File: config.mk
export PLATFORM = asap7
export DESIGN_NAME = audio_sample_conditioner_flat
export DESIGN_NICKNAME = d
export VERILOG_FILES = /design/src/rtl/audio_sample_conditioner_if.sv /design/src/rtl/audio_sample_conditioner.sv /design/src/flat_wrapper.sv
export SDC_FILE = /design/constraint.sdc
export NUM_CORES = 1
export LEC_CHECK = 0
export ABC_AREA = 1
export BUFFER_PORTS_ARGS = -buffer_cell BUFx3_ASAP7_75t_R
export CAP_MARGIN = 20
export CORE_ASPECT_RATIO = 0.7
export CORE_MARGIN = 1
export CORE_UTILIZATION = 64
export CORNER = TC
export CTS_CLUSTER_DIAMETER = 5
export CTS_CLUSTER_SIZE = 28
export DETAILED_ROUTE_END_ITERATION = 10
export HOLD_SLACK_MARGIN = 2.0
export PLACE_DENSITY = 0.87
export SKIP_CTS_REPAIR_TIMING = 1
export SLEW_MARGIN = 20
export SYNTH_ARGS = -nofsm -noshare
export SYNTH_HDL_FRONTEND = slang
export SYNTH_SLANG_ARGS = --single-unit
File: constraint.sdc
# times in ps, capacitances in fF
create_clock -name CLK100MHZ -period 410 [get_ports CLK100MHZ]
set_input_delay 82 -clock CLK100MHZ [delete_from_list [all_inputs] [get_ports CLK100MHZ]]
set_output_delay 82 -clock CLK100MHZ [all_outputs]
set_load 1 [all_outputs]
File: src/rtl/audio_sample_conditioner_if.sv
// Sample-stream handshake between audio_sample_conditioner and its consumer.
// master drives m_data/m_valid, slave answers with m_ready.
interface audio_sample_conditioner_if;
    logic [15:0] m_data;
    logic        m_valid;
    logic        m_ready;

    modport master (output m_data, output m_valid, input m_ready);
    modport slave  (input m_data, input m_valid, output m_ready);
endinterface

File: src/rtl/audio_sample_conditioner.sv
// Decimates the XADC aux reading into a signed 16-bit audio stream (boxcar of 2^OSR_LOG2 sub-samples).
// Optional first-order DC blocker enabled by defining AUDIO_DCBLOCK_EN.
module audio_sample_conditioner #(
    parameter int unsigned SUB_DIV  = 520,
    parameter int unsigned OSR_LOG2 = 2,
    parameter int unsigned DC_SHIFT = 10
) (
    input  logic                               CLK100MHZ,
    input  logic                               rst,
    input  logic [15:0]                        aux_data,
    audio_sample_conditioner_if.master         m,
    output logic                               overrun
);

    localparam int unsigned TICK_W = (SUB_DIV > 1) ? $clog2(SUB_DIV) : 1;
    localparam int unsigned ACC_W  = 12 + OSR_LOG2;

    localparam logic [0:0] ST_ACC    = 1'b0;
    localparam logic [0:0] ST_FILTER = 1'b1;

    logic [TICK_W-1:0]   tick_cnt;
    logic                tick;
    logic [OSR_LOG2-1:0] sub_cnt;
    logic [ACC_W-1:0]    acc;
    logic [ACC_W-1:0]    sum;
    logic [ACC_W-1:0]    hold;
    logic [0:0]          state;
    logic [11:0]         avg;
    logic [15:0]         x;
    logic [15:0]         y;

    assign tick = (tick_cnt == TICK_W'(SUB_DIV - 1));
    assign sum  = acc + ACC_W'(aux_data[15:4]);

    always_ff @(posedge CLK100MHZ) begin
        if (rst) begin
            tick_cnt <= '0;
            sub_cnt  <= '0;
            acc      <= '0;
            hold     <= '0;
            state    <= ST_ACC;
        end else begin
            tick_cnt <= tick ? '0 : tick_cnt + 1'b1;
            if (state == ST_FILTER)
                state <= ST_ACC;
            if (tick) begin
                sub_cnt <= sub_cnt + 1'b1;
                if (sub_cnt == '1) begin
                    hold  <= sum;
                    acc   <= '0;
                    state <= ST_FILTER;
                end else begin
                    acc <= sum;
                end
            end
        end
    end

    // Offset-binary to two's complement: subtracting 2048 from a 12-bit value flips its MSB.
    assign avg = hold[ACC_W-1:OSR_LOG2];
    assign x   = {~avg[11], avg[10:0], 4'b0000};

`ifdef AUDIO_DCBLOCK_EN
    localparam int unsigned DC_W = 16 + DC_SHIFT;

    logic signed [DC_W-1:0] dc_acc;
    logic signed [15:0]     est;
    logic signed [16:0]     diff;

    assign est  = dc_acc[DC_W-1:DC_SHIFT];
    assign diff = $signed({x[15], x}) - $signed({est[15], est});

    always_comb begin
        y = diff[15:0];
        if (diff[16] != diff[15])
            y = diff[16] ? 16'h8000 : 16'h7FFF;
    end

    always_ff @(posedge CLK100MHZ) begin
        if (rst)
            dc_acc <= '0;
        else if (state == ST_FILTER)
            dc_acc <= dc_acc + {{(DC_W-17){diff[16]}}, diff};
    end
`else
    assign y = x;
`endif

    // A load on the same edge as an acceptance keeps m_valid high and is not an overrun.
    always_ff @(posedge CLK100MHZ) begin
        if (rst) begin
            m.m_data  <= '0;
            m.m_valid <= 1'b0;
            overrun   <= 1'b0;
        end else if (state == ST_FILTER) begin
            m.m_data  <= y;
            m.m_valid <= 1'b1;
            if (m.m_valid && !m.m_ready)
                overrun <= 1'b1;
        end else if (m.m_valid && m.m_ready) begin
            m.m_valid <= 1'b0;
        end
    end

endmodule

File: src/flat_wrapper.sv
// flat-port wrapper written by rule: the top's interface ports become plain ports
module audio_sample_conditioner_flat 
#(
    parameter int unsigned SUB_DIV  = 520,
    parameter int unsigned OSR_LOG2 = 2,
    parameter int unsigned DC_SHIFT = 10
)
  (CLK100MHZ, rst, aux_data, overrun, m_m_data, m_m_valid, m_m_ready);
  audio_sample_conditioner_if m_i ();
  input  logic CLK100MHZ;
  input  logic rst;
  input  logic [15:0] aux_data;
  output logic overrun;
  output wire logic [$bits(m_i.m_data)-1:0] m_m_data;
  output wire logic [$bits(m_i.m_valid)-1:0] m_m_valid;
  input wire logic [$bits(m_i.m_ready)-1:0] m_m_ready;
  assign m_m_data = m_i.m_data;
  assign m_m_valid = m_i.m_valid;
  assign m_i.m_ready = m_m_ready;
  audio_sample_conditioner #(.SUB_DIV(SUB_DIV), .OSR_LOG2(OSR_LOG2), .DC_SHIFT(DC_SHIFT)) u_core (.CLK100MHZ(CLK100MHZ), .rst(rst), .aux_data(aux_data), .m(m_i), .overrun(overrun));
endmodule
==> results.yml, run 1 <==
critical_path:
  cp_slowest_stage_delay_ps: 83
  required_ps: 454
  critPathLaunchType: "flip-flop"
  endpoint_kind: "flip-flop"
  r2r_slack_ps: 101
  r2r_end: "u_core.acc[12]"
  path_cells: "INVx1 > FAx1 > INVx1 > NAND2x1 > AOI21x1 > NAND3x1 > INVx2 > OAI21x1 > NAND2x1 > OAI21x1"
  cp.arrival_ps: 353
  rr_worst_depth: 10
  cp_max_fo: 5
  criticalPathCategory: "reg -> reg"
  critPathSlowestCell: "DFFHQNx1"
  r2r_start: "u_core.acc[1]"
floorplan:
  ios: 37
  die_area_sq_um: 111
  die_w_um: 12.2
  die_h_um: 9.11
  core_area_sq_um: 70.9
  start_util: 0.652
  rows: 26
yosys:
  ys_async_sr_fraction: 0
  synth_top_area_frac: 0.334
  syn_inst: 378
  syn_area_sq_um: 46.2
  yosys-top-cells-area: "DFFHQNx1 33%, AOI21x1 9.1%, OAI21x1 7.6%"
  synth_warnings: 1
  yosys.area.top_type: "DFFHQNx1"
  syn_area_per_cell_sq_um: 0.122
  synth_flop_cell: "DFFHQNx1"
  seq_area_frac_synth: 0.334
  synth.ff_latch_count: 53
  synth_cell_types: 32
run:
  cap_viol_max_count: 0
clock_network:
  cts_root_buf: "BUFx2"
  ctsHtreeMaxLevel: 2
  clkTransAtPathRegs_ps: 48
  cts_sinks: 53
  clockBufferDepth: 2
  tritoncts: "built"
  clk_latency_ps: 59
  cts_buffers: 5
timing:
  setup_viol: 0
  finalCritPeriodShare: 0.754
  finalHoldViolations: 0
  max_slew.worst_pin.slew_ps: 123
  finalClockSkew_ps: 6.87
  setup_tns_ps: 0
  clock.fmax_mhz: 3240
  maxSlewViolCount: 0
  setup_ws_ps: 101
  period_needed_ps: 309
  rsz0062_at_grt: "no"
  maxSlewHeadroom: 0.615
global_routing:
  grt_pass1_wl_um: 1250
  grt-ovfl-total: 0
  grt_max_degree: 18
  grt_use_total: 0.0881
  grt_pass1_vias: 2892
placed_design:
  dpl_worst_slack_ps: 78.7
  place_congestion: 0.535
  port_buffers: 28
  dp_hpwl_um: 606
pwr:
  p_leak_nw: 46.4
  powerDensity_nw_per_um2: 5350
  vdd_drop_max_v: 0.00243
  p_total_mw: 0.270
min_path:
  holdPathEnd: "u_core.m.m_valid"
  hp-class: "in -> reg"
  hp-start: "m_m_ready"
  min_path_cells: 3
layout:
  ff_latch_area_sq_um: 15.5
  n_fill_cell: 393
  drive_above_1_share: 0.246
  fin_util: 0.711
  layout_commonest_cell: "INVx1"
  area_growth_pct: 9.12
  multi_input_area_sq_um: 26.3
  finish.net_count: 426
  final_cell_mix: "68 x INVx1, 53 x DFFHQNx1, 37 x NOR2x1, 36 x AOI21x1, 33 x NAND2x1"
  diodes: 0
route:
  drc: 0
  ant_nets: 0
  wirelength_um: 750
  routedWlPerCell_um: 1.64
  vias_per_cell: 6.63
  first_iter_violations: 57
  vias: 3036
  dr.pass1.iters: 3
outcome:
  status: "complete, no violations"
==> final cells by class <==
type,instances,share of cell area
tie cells,4,0.00347
clock buffers,7,0.0182
well taps,52,0.0301
flip-flops and latches,53,0.307
inverters,76,0.0688
multi-input cells,237,0.523
repair buffers,29,0.0503
==> logic make-up after synthesis <==
kind of cell,synth area share
AND/OR/NAND/NOR,0.224
AO/OA/AOI/OAI,0.262
buffers and inverters,0.0944
flip-flops,0.334
XOR/XNOR,0.0798
adder cells (fa/ha/maj),0.00442
other,0.000947
==> per-stage QoR <==
stage / hold slack, ps / instances / instance area [sq um]
detailed placement: 51.1 / 451 / 49.5
global placement: 50.8 / 451 / 49.5
floorplan: 48.6 / 381 / 46.3
CTS: 45.0 / 458 / 50.4
finish: 45.2 / 458 / 50.4
global route: 43.4 / 458 / 50.4
==> how the worst max path moves through the flow <==
stage                     slack, ps             end          start
final                           101  u_core.acc[12]  u_core.acc[1]
after global placement           83  u_core.acc[12]    aux_data[4]
after global routing             90  u_core.acc[12]  u_core.acc[1]
after detailed placement         79  u_core.acc[12]    aux_data[4]
after floorplan                 113  u_core.acc[12]    aux_data[4]
after CTS                       101  u_core.acc[12]  u_core.acc[1]
==> critical path: cells and delay by family (launching register included) <==
kind / cells / cell delay, ps
simple gates: 3 / 60
buf+inv: 3 / 65
compound gates: 3 / 47
fa+ha+maj: 1 / 39
flops: 1 / 83
==> where the power goes <==
group / switching (mW) / internal, mW
Combinational: 0.0159 / 0.0115
Clock: 0.0484 / 0.0411
Sequential: 0.000820 / 0.152
Total: 0.0651 / 0.205
==> registers in the layout, indices dropped and copies added, names as in the netlist <==
name / count
u_core.hold: 12
u_core.overrun: 1
u_core.m.m_data: 12
u_core.acc: 14
u_core.tick_cnt: 10
u_core.m.m_valid: 1
u_core.sub_cnt: 2
u_core.state: 1
==> synth_stat cells, drive strengths merged (2+ instances only) <==
library cell / n
OR2: 2
OAI21: 30
XOR2: 19
AOI21: 36
NOR3: 2
INV: 76
AND3: 9
OAI22: 6
NAND3: 6
OR3: 4
NOR2: 39
AO22: 5
AND2: 7
DFFHQN: 53
AO21: 14
NAND2: 35
OA21: 14
BUF: 11
AND4: 2
XNOR2: 4
==> per-layer routing <==
metal | GRT usage | share of wire | up-vias | wire, um
M5 | 0.0234 | 0.032 | 0 | 24
M3 | 0.177 | 0.48 | 143 | 358
M4 | 0.0239 | 0.085 | 29 | 64
M2 | 0.202 | 0.40 | 1625 | 303
M6 | 0 | 0 | 0 | 0
M7 | 0 | 0 | - | 0
M1 | - | - | 1239 | -
Note: power is estimated with default switching activity, not from simulation.
==> inputs of run 2 (changes only) <==
--- a/config.mk
+++ b/config.mk
@@ -5,18 +5,18 @@
 export SDC_FILE = /design/constraint.sdc
 export NUM_CORES = 1
 export LEC_CHECK = 0
-export ABC_AREA = 1
+export ABC_AREA = 0
 export BUFFER_PORTS_ARGS = -buffer_cell BUFx3_ASAP7_75t_R
 export CAP_MARGIN = 20
 export CORE_ASPECT_RATIO = 0.7
 export CORE_MARGIN = 1
-export CORE_UTILIZATION = 64
+export CORE_UTILIZATION = 53
 export CORNER = TC
 export CTS_CLUSTER_DIAMETER = 5
 export CTS_CLUSTER_SIZE = 28
 export DETAILED_ROUTE_END_ITERATION = 10
 export HOLD_SLACK_MARGIN = 2.0
-export PLACE_DENSITY = 0.87
+export PLACE_DENSITY = 0.78
 export SKIP_CTS_REPAIR_TIMING = 1
 export SLEW_MARGIN = 20
 export SYNTH_ARGS = -nofsm -noshare
==> constraint.sdc (replaced) <==
# times in ps, capacitances in fF
create_clock -name CLK100MHZ -period 270 [get_ports CLK100MHZ]
set_input_delay 54 -clock CLK100MHZ [delete_from_list [all_inputs] [get_ports CLK100MHZ]]
set_output_delay 54 -clock CLK100MHZ [all_outputs]
set_load 1 [all_outputs]
==> results.yml, run 2 <==
critical_path:
  critPathSlowestCell: "DFFHQNx1"
  cp.arrival_ps: 352
  critPathBufInv: 2
  crit_family: "compound AO/OA/AOI/OAI gates"
  cp_max_fo: 4
  endpoint_kind: "flip-flop"
  criticalPathCategory: "reg -> reg"
  cp_slowest_stage_delay_ps: 58
  required_ps: 320
  r2r_slack_ps: -32
  path_cells: "INVx2 > AND2x4 > FAx1 > INVx1 > MAJx2 > MAJx2 > AO31x2 > AO211x2 > XNOR2x2 > OAI22x1"
  crit_path_frequent_cell: "MAJx2"
  critPathLaunchType: "flip-flop"
yosys:
  synth_top_area_frac: 0.356
  synth_commonest_cells: "53 x DFFHQNx1, 42 x INVx1, 23 x NAND2x1, 22 x XNOR2x2"
  synth_flop_cell: "DFFHQNx1"
  syn_area_per_cell_sq_um: 0.134
  ys_async_sr_fraction: 0
  syn_area_sq_um: 43.4
  synth_warnings: 1
  syn_inst: 324
  synth_cell_types: 44
  seq_area_frac_synth: 0.356
  yosys.area.top_type: "DFFHQNx1"
  synth.ff_latch_count: 53
  yosysMostFrequentCell: "DFFHQNx1"
  yosys-top-cells-area: "DFFHQNx1 36%, XNOR2x2 8.1%, OAI22x1 5.4%"
global_routing:
  grt_use_total: 0.0775
  grt_max_degree: 27
  grt_pass1_vias: 2676
  grt-ovfl-total: 0
  grt_pass1_wl_um: 1230
placed_design:
  port_buffers: 28
  dpl_worst_slack_ps: -47.6
  dp_hpwl_um: 575
  place_congestion: 0.563
  placed_area_sq_um: 51.5
layout:
  finish.net_count: 433
  fin_area_sq_um: 54.5
  top_register: "u_core.acc"
  ff_latch_area_sq_um: 15.5
  fin_util: 0.696
  drive_above_1_share: 0.490
  reg_top3: "u_core.acc (14), u_core.hold (12), u_core.m.m_data (12)"
  largest_reg_flops: 14
  final_cell_mix: "87 x BUFx3, 53 x DFFHQNx1, 41 x INVx1, 23 x NAND2x1, 22 x XNOR2x2"
  n_fill_cell: 365
  area_growth_pct: 25.4
  layout_commonest_cell: "BUFx3"
  multi_input_area_sq_um: 24.8
  diodes: 0
pwr:
  vdd_drop_max_v: 0.00728
  seqPwrFrac: 0.480
  p_int_mw: 0.376
  switchingPower_mw: 0.114
  powerDensity_nw_per_um2: 9000
  p_total_mw: 0.490
  p_sw_frac: 0.233
  p_leak_nw: 58.2
  p_comb_frac: 0.121
  clockPowerShare: 0.399
floorplan:
  rows: 27
  ios: 37
  die_h_um: 9.58
  die_area_sq_um: 123
  die_w_um: 12.8
  start_util: 0.555
  core_area_sq_um: 78.3
clock_network:
  cts_root_buf: "BUFx4"
  clk_latency_ps: 61
  clkTransAtPathRegs_ps: 32
  cts_sinks: 53
  tritoncts: "built"
  clockBufferDepth: 2
  ctsHtreeMaxLevel: 2
  cts_buffers: 5
route:
  routedWlPerCell_um: 1.60
  wl_m4_um: 79
  vias: 3067
  vias_per_cell: 6.55
  first_iter_violations: 60
  wirelength_um: 750
  drc: 0
  ant_nets: 0
  m2_length_um: 331
  wl_m3_um: 323
  dr.pass1.iters: 3
run:
  cap_viol_max_count: 0
timing:
  setup_viol: 25
  max_slew.worst_pin.slew_ps: 102
  finalClockSkew_ps: 5.44
  finalHoldViolations: 0
  maxSlewHeadroom: 0.681
  maxSlewViolCount: 0
  rsz0062_at_grt: "yes"
  setup_ws_ps: -32.0
  clock.fmax_mhz: 3310
  period_needed_ps: 302
  finalCritPeriodShare: 1.12
outcome:
  status: "complete, but fails checks"
  violations: "setup timing"
min_path:
  hp-class: "in -> reg"
## run 2: logic make-up after synthesis
kind of cell / count (synthesis) / synth area share
AND/OR/NAND/NOR: 97 / 0.217
AO/OA/AOI/OAI: 81 / 0.237
buffers and inverters: 61 / 0.0748
flip-flops: 53 / 0.356
XOR/XNOR: 28 / 0.104
adder cells (fa/ha/maj): 3 / 0.0107
other: 1 / 0.00101
## run 2: stage by stage
step                      cells  TNS [ps]  hold slack (ps)
after CTS                   456      -501             8.14
after global routing        468      -699             7.37
after detailed placement    448      -632             52.3
after global placement      448      -609             51.8
final                       468      -486             9.22
after floorplan             327      -327             50.5
## run 2: cell type report
class,count,area share
multi-input cells,209,0.455
flip-flops and latches,53,0.284
repair buffers,94,0.158
inverters,46,0.0391
well taps,54,0.0289
clock buffers,7,0.0254
clock inverters,1,0.00642
tie cells,4,0.00321
## run 2: path summary, 6_finish.rpt
| kind | start | to | cells past startpoint |
|---|---|---|---|
| worst max-delay path | u_core.acc[0] | u_core.hold[12] | 10 |
| worst min-delay path | rst | u_core.overrun | 2 |
| worst max register to register | u_core.acc[0] | u_core.hold[12] | 10 |
| worst min register to register | u_core.hold[4] | u_core.hold[4] | 1 |
## run 2: power groups by stage
stage	clock network, mW	registers [mW]	logic [mW]
after global placement	0	0.246	0.0581
after global routing	0.204	0.235	0.0617
after floorplan	0	0.246	0.0381
after detailed placement	0	0.246	0.0586
after CTS	0.197	0.235	0.0588
final	0.196	0.235	0.0593
## run 2: layer usage
layer | up-vias | GRT usage | part of all wire
M7 | - | 0 | 0
M6 | 0 | 0 | 0
M5 | 0 | 0.0197 | 0.021
M4 | 22 | 0.0248 | 0.11
M3 | 158 | 0.133 | 0.43
M2 | 1622 | 0.200 | 0.44
M1 | 1265 | - | -
